===== src/rtl/muldiv_unit.sv =====
// -----------------------------------------------------------------------------
// muldiv_unit -- iterative unsigned 16-bit multiply / divide unit
//
// One operation at a time: an accepted request runs 16 iterations (one per
// clock) and then presents a one-cycle register-file write.
//   op 00 : low half of a*b     op 01 : high half of a*b
//   op 10 : a / b (quotient)    op 11 : a % b (remainder)
// Division by zero returns quotient 0xFFFF, remainder a, and raises div_by_zero.
//
// Optional feature macro: MULDIV_DIV_EN
//   defined   -> divide/remainder ops are implemented
//   undefined -> divider is absent, requests with op[1]=1 are ignored and
//                div_by_zero is tied low
//
// Ports
//   clk          rising-edge clock
//   rst          asynchronous active-low reset
//   start        operation request (honoured only while idle)
//   op           operation select
//   src_a        multiplicand / dividend
//   src_b        multiplier / divisor
//   dest_add     destination register address
//   busy         high while an operation is in flight (RUN or DONE)
//   wr_en        one-cycle register-file write strobe
//   wr_reg_add   register-file write address (zero when wr_en is low)
//   wr_data      register-file write data (zero when wr_en is low)
//   div_by_zero  divide-by-zero flag, qualified by wr_en
// -----------------------------------------------------------------------------
module muldiv_unit #(
   parameter int DATA_W = 16
) (
   input  logic              clk,
   input  logic              rst,
   input  logic              start,
   input  logic [1:0]        op,
   input  logic [DATA_W-1:0] src_a,
   input  logic [DATA_W-1:0] src_b,
   input  logic [3:0]        dest_add,
   output logic              busy,
   output logic              wr_en,
   output logic [3:0]        wr_reg_add,
   output logic [DATA_W-1:0] wr_data,
   output logic              div_by_zero
);

   typedef enum logic [1:0] {
      IDLE = 2'd0,
      RUN  = 2'd1,
      DONE = 2'd2
   } state_t;

   localparam logic [4:0] LAST_ITER = 5'(DATA_W - 1);

   state_t            state;
   logic [4:0]        cnt;
   logic [DATA_W-1:0] a_q;
   logic [DATA_W-1:0] hi_q;     // product high half / partial remainder
   logic [DATA_W-1:0] lo_q;     // multiplier bits / dividend bits -> quotient
   logic [DATA_W-1:0] hi_nx;
   logic [DATA_W-1:0] lo_nx;
   logic              hi_sel_q; // op[0]: result comes from the high register
   logic [3:0]        dest_q;
   logic              accept;
   logic [DATA_W:0]   mul_sum;
`ifdef MULDIV_DIV_EN
   logic              div_q;
   logic [DATA_W-1:0] b_q;
   logic [DATA_W:0]   rem_sh;
   logic [DATA_W-1:0] rem_diff;
`endif

   assign busy = (state != IDLE);

`ifdef MULDIV_DIV_EN
   assign accept = start && (state == IDLE);
`else
   assign accept = start && (state == IDLE) && !op[1];
`endif

   // One iteration of the shared datapath. Multiply: add a if the current
   // multiplier bit is set, then shift {sum, lo} right. Divide: shift the next
   // dividend bit into the remainder and subtract b when it fits.
   always_comb begin
      // NOTE: every signal written here gets a value on every path, so no latch is inferred.
      mul_sum = {1'b0, hi_q} + (lo_q[0] ? {1'b0, a_q} : '0);
      hi_nx   = mul_sum[DATA_W:1];
      lo_nx   = {mul_sum[0], lo_q[DATA_W-1:1]};
`ifdef MULDIV_DIV_EN
      rem_sh   = {hi_q, lo_q[DATA_W-1]};
      rem_diff = rem_sh[DATA_W-1:0] - b_q;
      if (div_q) begin
         if (rem_sh >= {1'b0, b_q}) begin
            hi_nx = rem_diff;
            lo_nx = {lo_q[DATA_W-2:0], 1'b1};
         end else begin
            hi_nx = rem_sh[DATA_W-1:0];
            lo_nx = {lo_q[DATA_W-2:0], 1'b0};
         end
      end
`endif
   end

   always_ff @(posedge clk or negedge rst) begin
      if (!rst) begin
         // NOTE: sequential state uses non-blocking assignments so all registers update together.
         state      <= IDLE;
         cnt        <= '0;
         a_q        <= '0;
         hi_q       <= '0;
         lo_q       <= '0;
         hi_sel_q   <= 1'b0;
         dest_q     <= '0;
         wr_en      <= 1'b0;
         wr_reg_add <= '0;
         wr_data    <= '0;
`ifdef MULDIV_DIV_EN
         div_q       <= 1'b0;
         b_q         <= '0;
         div_by_zero <= 1'b0;
`endif
      end else begin
         // Write-back outputs are a single-cycle pulse; clear them by default.
         wr_en      <= 1'b0;
         wr_reg_add <= '0;
         wr_data    <= '0;
`ifdef MULDIV_DIV_EN
         div_by_zero <= 1'b0;
`endif
         case (state)
            IDLE: begin
               if (accept) begin
                  a_q      <= src_a;
                  hi_q     <= '0;
                  hi_sel_q <= op[0];
                  dest_q   <= dest_add;
                  cnt      <= '0;
                  state    <= RUN;
`ifdef MULDIV_DIV_EN
                  div_q <= op[1];
                  b_q   <= src_b;
                  lo_q  <= op[1] ? src_a : src_b;
`else
                  lo_q  <= src_b;
`endif
               end
            end
            RUN: begin
               hi_q <= hi_nx;
               lo_q <= lo_nx;
               cnt  <= cnt + 5'd1;
               if (cnt == LAST_ITER) begin
                  state      <= DONE;
                  wr_en      <= 1'b1;
                  wr_reg_add <= dest_q;
                  wr_data    <= hi_sel_q ? hi_nx : lo_nx;
`ifdef MULDIV_DIV_EN
                  div_by_zero <= div_q && (b_q == '0);
`endif
               end
            end
            DONE:    state <= IDLE;
            default: state <= IDLE;
         endcase
      end
   end

`ifndef MULDIV_DIV_EN
   assign div_by_zero = 1'b0;
`endif

endmodule


===== config.mk =====
export PLATFORM = asap7
export DESIGN_NAME = muldiv_unit
export DESIGN_NICKNAME = d
export VERILOG_FILES = /design/src/rtl/muldiv_unit.sv
export SDC_FILE = /design/constraint.sdc
export NUM_CORES = 1
export LEC_CHECK = 0
export BUFFER_PORTS_ARGS = -buffer_cell BUFx2_ASAP7_75t_R
export CORE_UTILIZATION = 55
export CORNER = TC
export DETAILED_ROUTE_END_ITERATION = 8
export PLACE_DENSITY = 0.77
export SETUP_SLACK_MARGIN = 40.0
export SYNTH_ARGS = -nofsm -noshare
export SYNTH_HDL_FRONTEND = slang
export SYNTH_SLANG_ARGS = --single-unit

===== constraint.sdc =====
# times in ps, capacitances in fF
create_clock -name clk -period 490 [get_ports clk]
set_input_delay 0 -clock clk [delete_from_list [all_inputs] [get_ports clk]]
set_output_delay 0 -clock clk [all_outputs]
set_load 2 [all_outputs]

==> flow_summary.json, run 1 <==
{
  "r2r_end": "wr_data[13]",
  "internal-power_uw": 833,
  "via_count": 5777,
  "cp.required_ps": 550,
  "combPwrFrac_pct": 62.3,
  "ys_seq_area_share_pct": 39.8,
  "rsz0062_at_grt": "no",
  "synth-warning-count": 1,
  "switching_share_pct": 42.9,
  "grt_pass1_wl_um": 2570,
  "drcViolationCount": 0,
  "die_x_um": 13.8,
  "dpl_cell_area_um2": 84.5,
  "via_per_inst": 6.71,
  "max_slew_margin_pct": 40.0,
  "fin_skew_ps": 5.15,
  "synthFlopType": "DFFASRHQNx1",
  "synth_cell_type_count": 36,
  "slew_viol_final": 0,
  "rr_startpoint": "lo_q[0]",
  "synth_commonest_cells": "81 x DFFASRHQNx1, 52 x AO21x1, 50 x NOR2x1, 47 x INVx1, 40 x NAND2x1",
  "clock-sinks": 81,
  "clockBufferDepth": 2,
  "fillers": 729,
  "gp_congestion": 0.549,
  "io_pins": 64,
  "syn_area_um2": 77.2,
  "cts_tree": "done",
  "maxCapViolCount": 0,
  "cts_buffers": 9,
  "ant_nets": 0,
  "worst_pin_slew_ps": 192,
  "async_reset_ff_share_pct": 100,
  "cts_max_level": 3,
  "die_h_um": 13.8,
  "grt_pass1_vias": 5481,
  "crit_type": "reg2reg",
  "clock_latency_ps": 66,
  "avgSynthCellArea_um2": 0.140,
  "wl_um": 1590,
  "dieArea_um2": 192,
  "drtPass1Iterations": 5,
  "initial_utilization_pct": 56.5,
  "synthTopCellsByArea": "DFFASRHQNx1 40%, AO21x1 5.9%, NOR2x1 5.7%",
  "io_buffers": 62,
  "period_needed_ps": 411,
  "r2r_cells": 9,
  "drive_above_1_share_pct": 41.3,
  "outcome": "completed",
  "ys_ff_latch": 81,
  "seq_area_um2": 30.7,
  "wire_per_inst_um": 1.85,
  "coreArea_um2": 137,
  "setup_viol": 0,
  "finalHoldViolations": 0,
  "yosysMostFrequentCell": "DFFASRHQNx1",
  "seqPwrFrac_pct": 29.3,
  "antenna_cells": 0,
  "max_freq_mhz": 2430,
  "hold_path_class": "in2async",
  "grt-ovfl-total": 0,
  "final_nets": 812,
  "dpl.hpwl_um": 1120,
  "synth_top_cell_area_share_pct": 39.8,
  "ir_drop_mv": 6.28,
  "p_sw_uw": 626,
  "clkSlewWorstSetupHoldPaths_ps": 27,
  "p_leak_nw": 63.7,
  "multi_input_area_um2": 40.6,
  "p_per_area_nw_per_um2": 15600,
  "worstPathArrival_ps": 471,
  "areaGrowthSynthToFinish_pct": 21.4,
  "grt_use_total_pct": 10.4,
  "endpoint_kind": "flop",
  "clockRootBuffer": "BUFx4",
  "netlist.top_cell.by_area": "DFFASRHQNx1",
  "p_clk_share_pct": 8.3,
  "grt_max_degree": 47,
  "worstSetupStartpointType": "flop",
  "postSynthCellCount": 551,
  "stdcell_area_um2": 93.7,
  "finalCritPeriodShare_pct": 84.0,
  "drtIter0Drc": 150,
  "rows": 43,
  "crit_path_max_fanout": 45,
  "setup_tns_ps": 0,
  "r2r_slack_ps": 79
}
[through the flow]
| step | util [%] | setup slack [ps] | std cells | hold WS, ps | power [mW] |
|---|---|---|---|---|---|
| floorplan | - | 41.7 | 631 | -21.2 | 1.23 |
| global placement | 61.8 | 96.4 | 740 | 24.5 | 1.29 |
| detailed placement | 61.8 | 86.3 | 740 | 24.9 | 1.30 |
| CTS | 68.4 | 84.0 | 857 | 0.0806 | 1.45 |
| global route | 68.6 | 68.5 | 861 | 0.0955 | 1.51 |
| finish | 68.6 | 78.5 | 861 | 0.167 | 1.46 |
[power by group through the flow]
stage / clock network [mW] / registers, mW / logic, mW
floorplan: 0 / 0.363 / 0.867
global placement: 0 / 0.430 / 0.856
detailed placement: 0 / 0.433 / 0.864
CTS: 0.122 / 0.428 / 0.905
global route: 0.128 / 0.436 / 0.946
finish: 0.121 / 0.428 / 0.909
[metal layers]
metal	global-route usage (%)	wire, um
M2	22.3	535
M3	22.5	849
M4	2.11	150
M5	3.64	52
M6	0	3
M7	0	0
[sequential cells by signal, summed over array words and instances (netlist names)]
| register | flops |
|---|---|
| hi_sel_q | 1 |
| wr_en | 1 |
| hi_q | 16 |
| wr_reg_add | 4 |
| dest_q | 4 |
| cnt | 5 |
| lo_q | 16 |
| state | 2 |
| a_q | 16 |
| wr_data | 16 |
[final cells by class]
type                            instances  area share, %
Clock buffer                           13           1.43
Clock inverter                          3          0.311
Inverter                               48           2.26
Multi-Input combinational cell        376           43.3
Sequential cell                        81           32.8
Tap cell                               86           2.67
Tie cell                               82           3.83
Timing Repair Buffer                  172           13.5
[cell usage in the layout (no fill, tap or decap), types with 2 or more instances in the layout]
cell           n
AND2x2        10
AND3x1        20
AO211x2        3
AO21x1        52
AO221x1        3
AO32x1         4
AOI21x1       27
BUFx2        170
BUFx3          5
BUFx4          9
DFFASRHQNx1   81
INVx1         47
INVx5          2
MAJx2         14
NAND2x1       40
NAND3x1        3
NOR2x1        50
OA211x2       20
OA21x2        17
OA22x2         6
OA31x2         5
OAI21x1       12
OAI22x1        5
OR2x2         28
OR3x1         15
OR4x1          5
TIEHIx1       81
XNOR2x1        6
XNOR2x2       22
XOR2x2         5
[timing repair]
action / 4_1_cts / 5_1_grt
resized for setup: 0 / 0
endpoints found under the hold margin: 79 / 4
hold buffers: 101 / 4
setup endpoints to repair: 0 / 0
setup buffers: 0 / 0
[critical path: stages (launching register included)]
cell	delay (ps)
DFFASRHQNx1	79
BUFx3	61
NOR2x1	32
XNOR2x2	46
OA31x2	26
OA211x2	35
AO21x1	23
AO21x1	26
XNOR2x1	24
OA211x2	33
[worst max path at each step]
stage            start          end  slack (ps)  cells past startpoint
6_report       lo_q[0]  wr_data[13]          79                      9
5_1_grt        lo_q[0]  wr_data[13]          69                      9
2_1_floorplan  lo_q[0]  wr_data[13]          42                     13
3_5_place_dp   lo_q[0]  wr_data[13]          86                      9
3_3_place_gp   lo_q[0]     hi_q[15]          96                      9
4_1_cts        lo_q[0]  wr_data[13]          84                      9
[kinds of logic after synthesis]
| group | after synthesis | share of synthesized area [%] |
|---|---|---|
| AOI/OAI and AO/OA | 156 | 23.1 |
| xor gates and xnor gates | 33 | 6.97 |
| adders and majority gates | 15 | 2.64 |
| buffers and inverters | 92 | 7.55 |
| DFF | 81 | 39.8 |
| other | 2 | 0.113 |
| and+or+nand+nor | 172 | 19.9 |
(Power assumes the default switching activity.)
==> inputs of run 2 (changes only) <==
- ABC_AREA: unset -> 1
- CORE_UTILIZATION: 55 -> 54
- PLACE_DENSITY: 0.77 -> 0.79
- clock period: 490 -> 360 ps (I/O delays scaled with it)
==> run 2 against run 1 <==
  * Synthesized area fell by 2.4%
  * Final cell count grew 4.6%
  * Highest routed layer is now M5
  * Sequential power grew 20%
  * Count of clock-buffer cells in the layout did not move
  * Clock power up 45%
==> flow_summary.json, run 2 <==
{
  "final_nets": 852,
  "areaGrowthSynthToFinish_pct": 28.0,
  "ys_ff_latch": 81,
  "yosysMostFrequentCell": "DFFASRHQNx1",
  "max_freq_mhz": 3110,
  "maxCapViolCount": 0,
  "cts_tree": "done",
  "coreArea_um2": 137,
  "clockBufferDepth": 2,
  "dpl.hpwl_um": 1090,
  "max_slew_margin_pct": 55.8,
  "grt_use_total_pct": 10.1,
  "synth_cell_type_count": 30,
  "p_per_area_nw_per_um2": 20600,
  "worstPathArrival_ps": 368,
  "grt_pass1_wl_um": 2490,
  "clkSlewWorstSetupHoldPaths_ps": 25,
  "via_count": 5544,
  "dpl_cell_area_um2": 85.3,
  "final_common_cell": "BUFx2",
  "async_reset_ff_share_pct": 100,
  "postSynthCellCount": 542,
  "die_x_um": 13.8,
  "io_pins": 64,
  "drcViolationCount": 0,
  "antenna_cells": 0,
  "rsz0062_at_grt": "yes",
  "avgSynthCellArea_um2": 0.139,
  "fin_cells": 901,
  "setup_viol": 0,
  "netlist.top_cell.by_area": "DFFASRHQNx1",
  "slew_viol_final": 0,
  "synthFlopType": "DFFASRHQNx1",
  "stdcell_area_um2": 96.5,
  "fin_skew_ps": 4.49,
  "crit_path_max_fanout": 10,
  "ys_seq_area_share_pct": 40.7,
  "grt_max_degree": 52,
  "placedCellCount": 761,
  "clockRootBuffer": "BUFx4",
  "multi_input_area_um2": 39.4,
  "synth_commonest_cells": "81 x DFFASRHQNx1, 76 x INVx1, 65 x NAND2x1, 52 x NOR2x1, 49 x AO21x1",
  "finalHoldViolations": 0,
  "outcome": "completed",
  "synthTopCellsByArea": "DFFASRHQNx1 41%, NAND2x1 7.5%, XOR2x2 7.4%",
  "cp.required_ps": 406,
  "drive_above_1_share_pct": 38.3,
  "die_h_um": 13.8,
  "wire_per_inst_um": 1.68,
  "finalCritPeriodShare_pct": 89.4,
  "fillers": 706,
  "ant_nets": 0,
  "cts_max_level": 3,
  "gp_congestion": 0.570,
  "via_per_inst": 6.15,
  "clock-sinks": 81,
  "rows": 43,
  "clock_latency_ps": 66,
  "synth_top_cell_area_share_pct": 40.7,
  "io_buffers": 62,
  "initial_utilization_pct": 55.2,
  "syn_area_um2": 75.4,
  "synth-warning-count": 1,
  "crit_type": "reg2reg",
  "seq_area_um2": 30.7,
  "ir_drop_mv": 7.75,
  "period_needed_ps": 322,
  "grt-ovfl-total": 0,
  "endpoint_kind": "flop",
  "grt_pass1_vias": 5425,
  "drtIter0Drc": 99,
  "p_leak_nw": 66.3,
  "hold_path_class": "in2async",
  "drtPass1Iterations": 4,
  "setup_tns_ps": 0,
  "wl_um": 1520,
  "worstSetupStartpointType": "flop",
  "final_cell_mix": "181 x BUFx2, 81 x DFFASRHQNx1, 81 x TIEHIx1, 74 x INVx1, 65 x NAND2x1",
  "cts_buffers": 9,
  "worst_pin_slew_ps": 142,
  "dieArea_um2": 191
}
## run 2: kinds of logic after synthesis
logic type / synth area share, %
other cells: 0.116
fa+ha+maj: 0.271
buf+inv: 7.10
simple gates: 20.9
xor+xnor: 7.91
compound gates: 23.0
flops: 40.7
## run 2: final cells by class
class / count / share of cell area (%)
clock buffers: 13 / 1.60
clock inverters: 3 / 0.272
inverters: 80 / 3.72
multi-input cells: 358 / 40.8
flip-flops and latches: 81 / 31.8
well taps: 86 / 2.60
tie cells: 82 / 3.72
repair buffers: 198 / 15.5
## run 2: timing repair
action,4_1_cts,5_1_grt
hold endpoints to repair,67,12
resized for setup,7,1
hold buffers,106,12
endpoints found under the setup margin,18,19
pin swaps,1,0
setup buffers,2,4
## run 2: through the flow
| step | power [mW] | util (%) | worst slack, ps | hold slack (ps) |
|---|---|---|---|---|
| after floorplan | 1.60 | - | 41.2 | -21.2 |
| after global placement | 1.72 | 62.4 | 30.3 | 24.7 |
| after detailed placement | 1.73 | 62.4 | 27.2 | 24.7 |
| after CTS | 1.98 | 69.7 | 36.9 | 0.0324 |
| after global routing | 2.07 | 70.6 | 26.1 | -0.539 |
| final | 1.99 | 70.6 | 38.3 | 1.73 |
## run 2: final timing paths
kind | startpoint | cells after the start | slack (ps) | to
max | lo_q[0] | 10 | 38 | hi_q[14]
min | rst | 5 | 2 | hi_q[5]
max reg2reg | lo_q[0] | 10 | 38 | hi_q[14]
min reg2reg | lo_q[15] | 1 | 58 | lo_q[15]
max in group asynchronous | rst | 5 | 299 | hi_q[12]
min in group clk | src_a[0] | 5 | 5 | a_q[0]
## run 2: power breakdown
| part | switching (mW) | internal, mW |
|---|---|---|
| clock | 0.0945 | 0.0819 |
| combinational | 0.730 | 0.571 |
| sequential | 0.107 | 0.405 |
## run 2: worst max-delay path: stages, from the launching register on
cell         delay [ps]
DFFASRHQNx1          70
BUFx6f               33
NOR2x1               24
XOR2x2               45
NAND2x1              17
NOR2x1               25
BUFx3                25
AOI21x1              11
NAND3x1              18
NAND2x1              17
OAI21x1              15
## run 2: routing by layer
metal / wire [um] / up-vias / GRT usage (%)
M1: - / 2176 / -
M2: 510 / 3011 / 20.7
M3: 830 / 301 / 22.2
M4: 112 / 56 / 2.16
M5: 64 / 0 / 3.94
M6: 0 / 0 / 0
M7: 0 / - / 0
==> inputs of run 3 (changes only) <==
- RECOVER_POWER: unset -> 25
==> run 3 against run 2 <==
  * Total power about the same
  * Core utilization down 0.053 points
  * Design area barely moved
  * Clock power about the same
  * Critical path depth is the same
  * First-iteration DRC count is the same
  * Setup slack is essentially flat
  * Non-clock buffer count unchanged
  * Via count about the same
  * Clock skew about the same
  * Critical path type unchanged
  * Highest routed layer unchanged
==> flow_summary.json, run 3 (same netlist as run 2, synthesis figures left out) <==
{
  "areaGrowthSynthToFinish_pct": 27.9,
  "hold_ws_ps": 4.55,
  "r2r_cells": 10,
  "max_freq_mhz": 3110,
  "dpl.hpwl_um": 1090,
  "cts_tree": "done",
  "ant_nets": 0,
  "via_per_inst": 6.16,
  "drive_above_1_share_pct": 38.3,
  "die_h_um": 13.8,
  "finalCritPeriodShare_pct": 89.4,
  "final_cell_mix": "182 x BUFx2, 81 x DFFASRHQNx1, 81 x TIEHIx1, 74 x INVx1, 65 x NAND2x1",
  "clock_latency_ps": 66,
  "grt_pass1_wl_um": 2490,
  "holdPathStages": 5,
  "dieArea_um2": 191,
  "crit_path_max_fanout": 10,
  "initial_utilization_pct": 55.2,
  "max_slew_margin_pct": 27.9,
  "drtPass1Iterations": 4,
  "ir_drop_mv": 7.75,
  "finalHoldViolations": 0,
  "total_power_mw": 1.99,
  "coreArea_um2": 137,
  "clkSlewWorstSetupHoldPaths_ps": 25,
  "cp.depth": 10,
  "worst_pin_slew_ps": 231,
  "stdcell_area_um2": 96.4,
  "hold_path_class": "in2reg",
  "final_common_cell": "BUFx2",
  "outcome": "completed",
  "p_leak_nw": 66.1,
  "endpoint_kind": "flop",
  "cp_top_family": "simple AND/OR/NAND/NOR gates",
  "antenna_cells": 0,
  "clock-sinks": 81,
  "cp.buffers_inverters": 2,
  "drtIter0Drc": 99,
  "wl_um": 1520,
  "rows": 43,
  "dp_slack_ps": 27.2,
  "via_count": 5547,
  "clockBufferDepth": 2,
  "setup_tns_ps": 0,
  "gp_congestion": 0.570,
  "cp.required_ps": 406,
  "io_pins": 64,
  "slew_viol_final": 0,
  "fillers": 706,
  "path_cells": "BUFx6f -> NOR2x1 -> XOR2x2 -> NAND2x1 -> NOR2x1 -> BUFx3 -> AOI21x1 -> NAND3x1 -> NAND2x1 -> OAI21x1",
  "wire_per_inst_um": 1.68,
  "slowest_stage": "DFFASRHQNx1",
  "setup_viol": 0,
  "worst_slack_ps": 38.3,
  "grt_pass1_vias": 5425,
  "cts_buffers": 9,
  "grt-ovfl-total": 0,
  "worst_path_largest_cell_delay_ps": 70,
  "crit_type": "reg2reg",
  "grt_max_degree": 52,
  "final_nets": 852,
  "io_buffers": 62,
  "grt_use_total_pct": 10.1,
  "p_per_area_nw_per_um2": 20600,
  "period_needed_ps": 322,
  "worstPathArrival_ps": 368,
  "clockRootBuffer": "BUFx4",
  "rsz0062_at_grt": "yes",
  "worstSetupStartpointType": "flop",
  "dpl_cell_area_um2": 85.3,
  "fin_skew_ps": 4.49,
  "die_x_um": 13.8,
  "maxCapViolCount": 0,
  "cts_max_level": 3,
  "drcViolationCount": 0
}
-- run 3: cell count changes in the layout (fill, tap and decap cells not counted) --
cell / before / now
BUFx6f: 4 / 3
BUFx2: 181 / 182
-- run 3: timing repair --
| action | in CTS | in global routing |
|---|---|---|
| setup endpoints to repair | 18 | 19 |
| setup buffers | 2 | 4 |
| endpoints found under the hold margin | 67 | 12 |
| pin swaps | 1 | 0 |
| hold buffers | 106 | 12 |
| gates resized for setup | 7 | 1 |
-- run 3: worst register-to-register path, stage delays in order, from the launching register on --
cell and delay, ps:
DFFASRHQNx1 70, BUFx6f 34, NOR2x1 25, XOR2x2 46
NAND2x1 17, NOR2x1 25, BUFx3 25, AOI21x1 11
NAND3x1 19, NAND2x1 17, OAI21x1 15
-- run 3: metal layers --
layer	global-route usage (%)	wire [um]	up-vias
M1	-	-	2176
M2	20.7	510	3014
M3	22.2	830	301
M4	2.16	112	56
M5	3.94	64	0
M6	0	0	0
M7	0	0	-
-- run 3: cell type report --
cell class	count	area, um^2	area share, %
tie cells	82	3.59	3.72
flip-flops and latches	81	30.7	31.8
repair buffers	198	14.9	15.4
clock buffers	13	1.55	1.60
inverters	80	3.59	3.72
clock inverters	3	0.262	0.272
well taps	86	2.51	2.60
multi-input cells	358	39.4	40.8
-- run 3: stage by stage --
stage,utilization [%],instances
4_1_cts,69.7,885
6_report,70.5,901
2_1_floorplan,-,622
3_3_place_gp,62.4,761
5_1_grt,70.5,901
3_5_place_dp,62.4,761
-- run 3: power by group --
part	internal (mW)	switching, mW	total (mW)	leakage (nW)
registers	0.405	0.107	0.512	13.4
clock network	0.0819	0.0944	0.176	2.23
logic	0.570	0.730	1.30	50.5
-- run 3: worst paths after layout --
check / end / slack, ps / start
min in group asynchronous: cnt[3] / 16 / rst
worst max-delay path: hi_q[14] / 38 / lo_q[0]
worst max register to register: hi_q[14] / 38 / lo_q[0]
worst min-delay path: a_q[0] / 5 / src_a[0]
worst min register to register: lo_q[15] / 58 / lo_q[15]
max in group asynchronous: hi_q[8] / 263 / rst
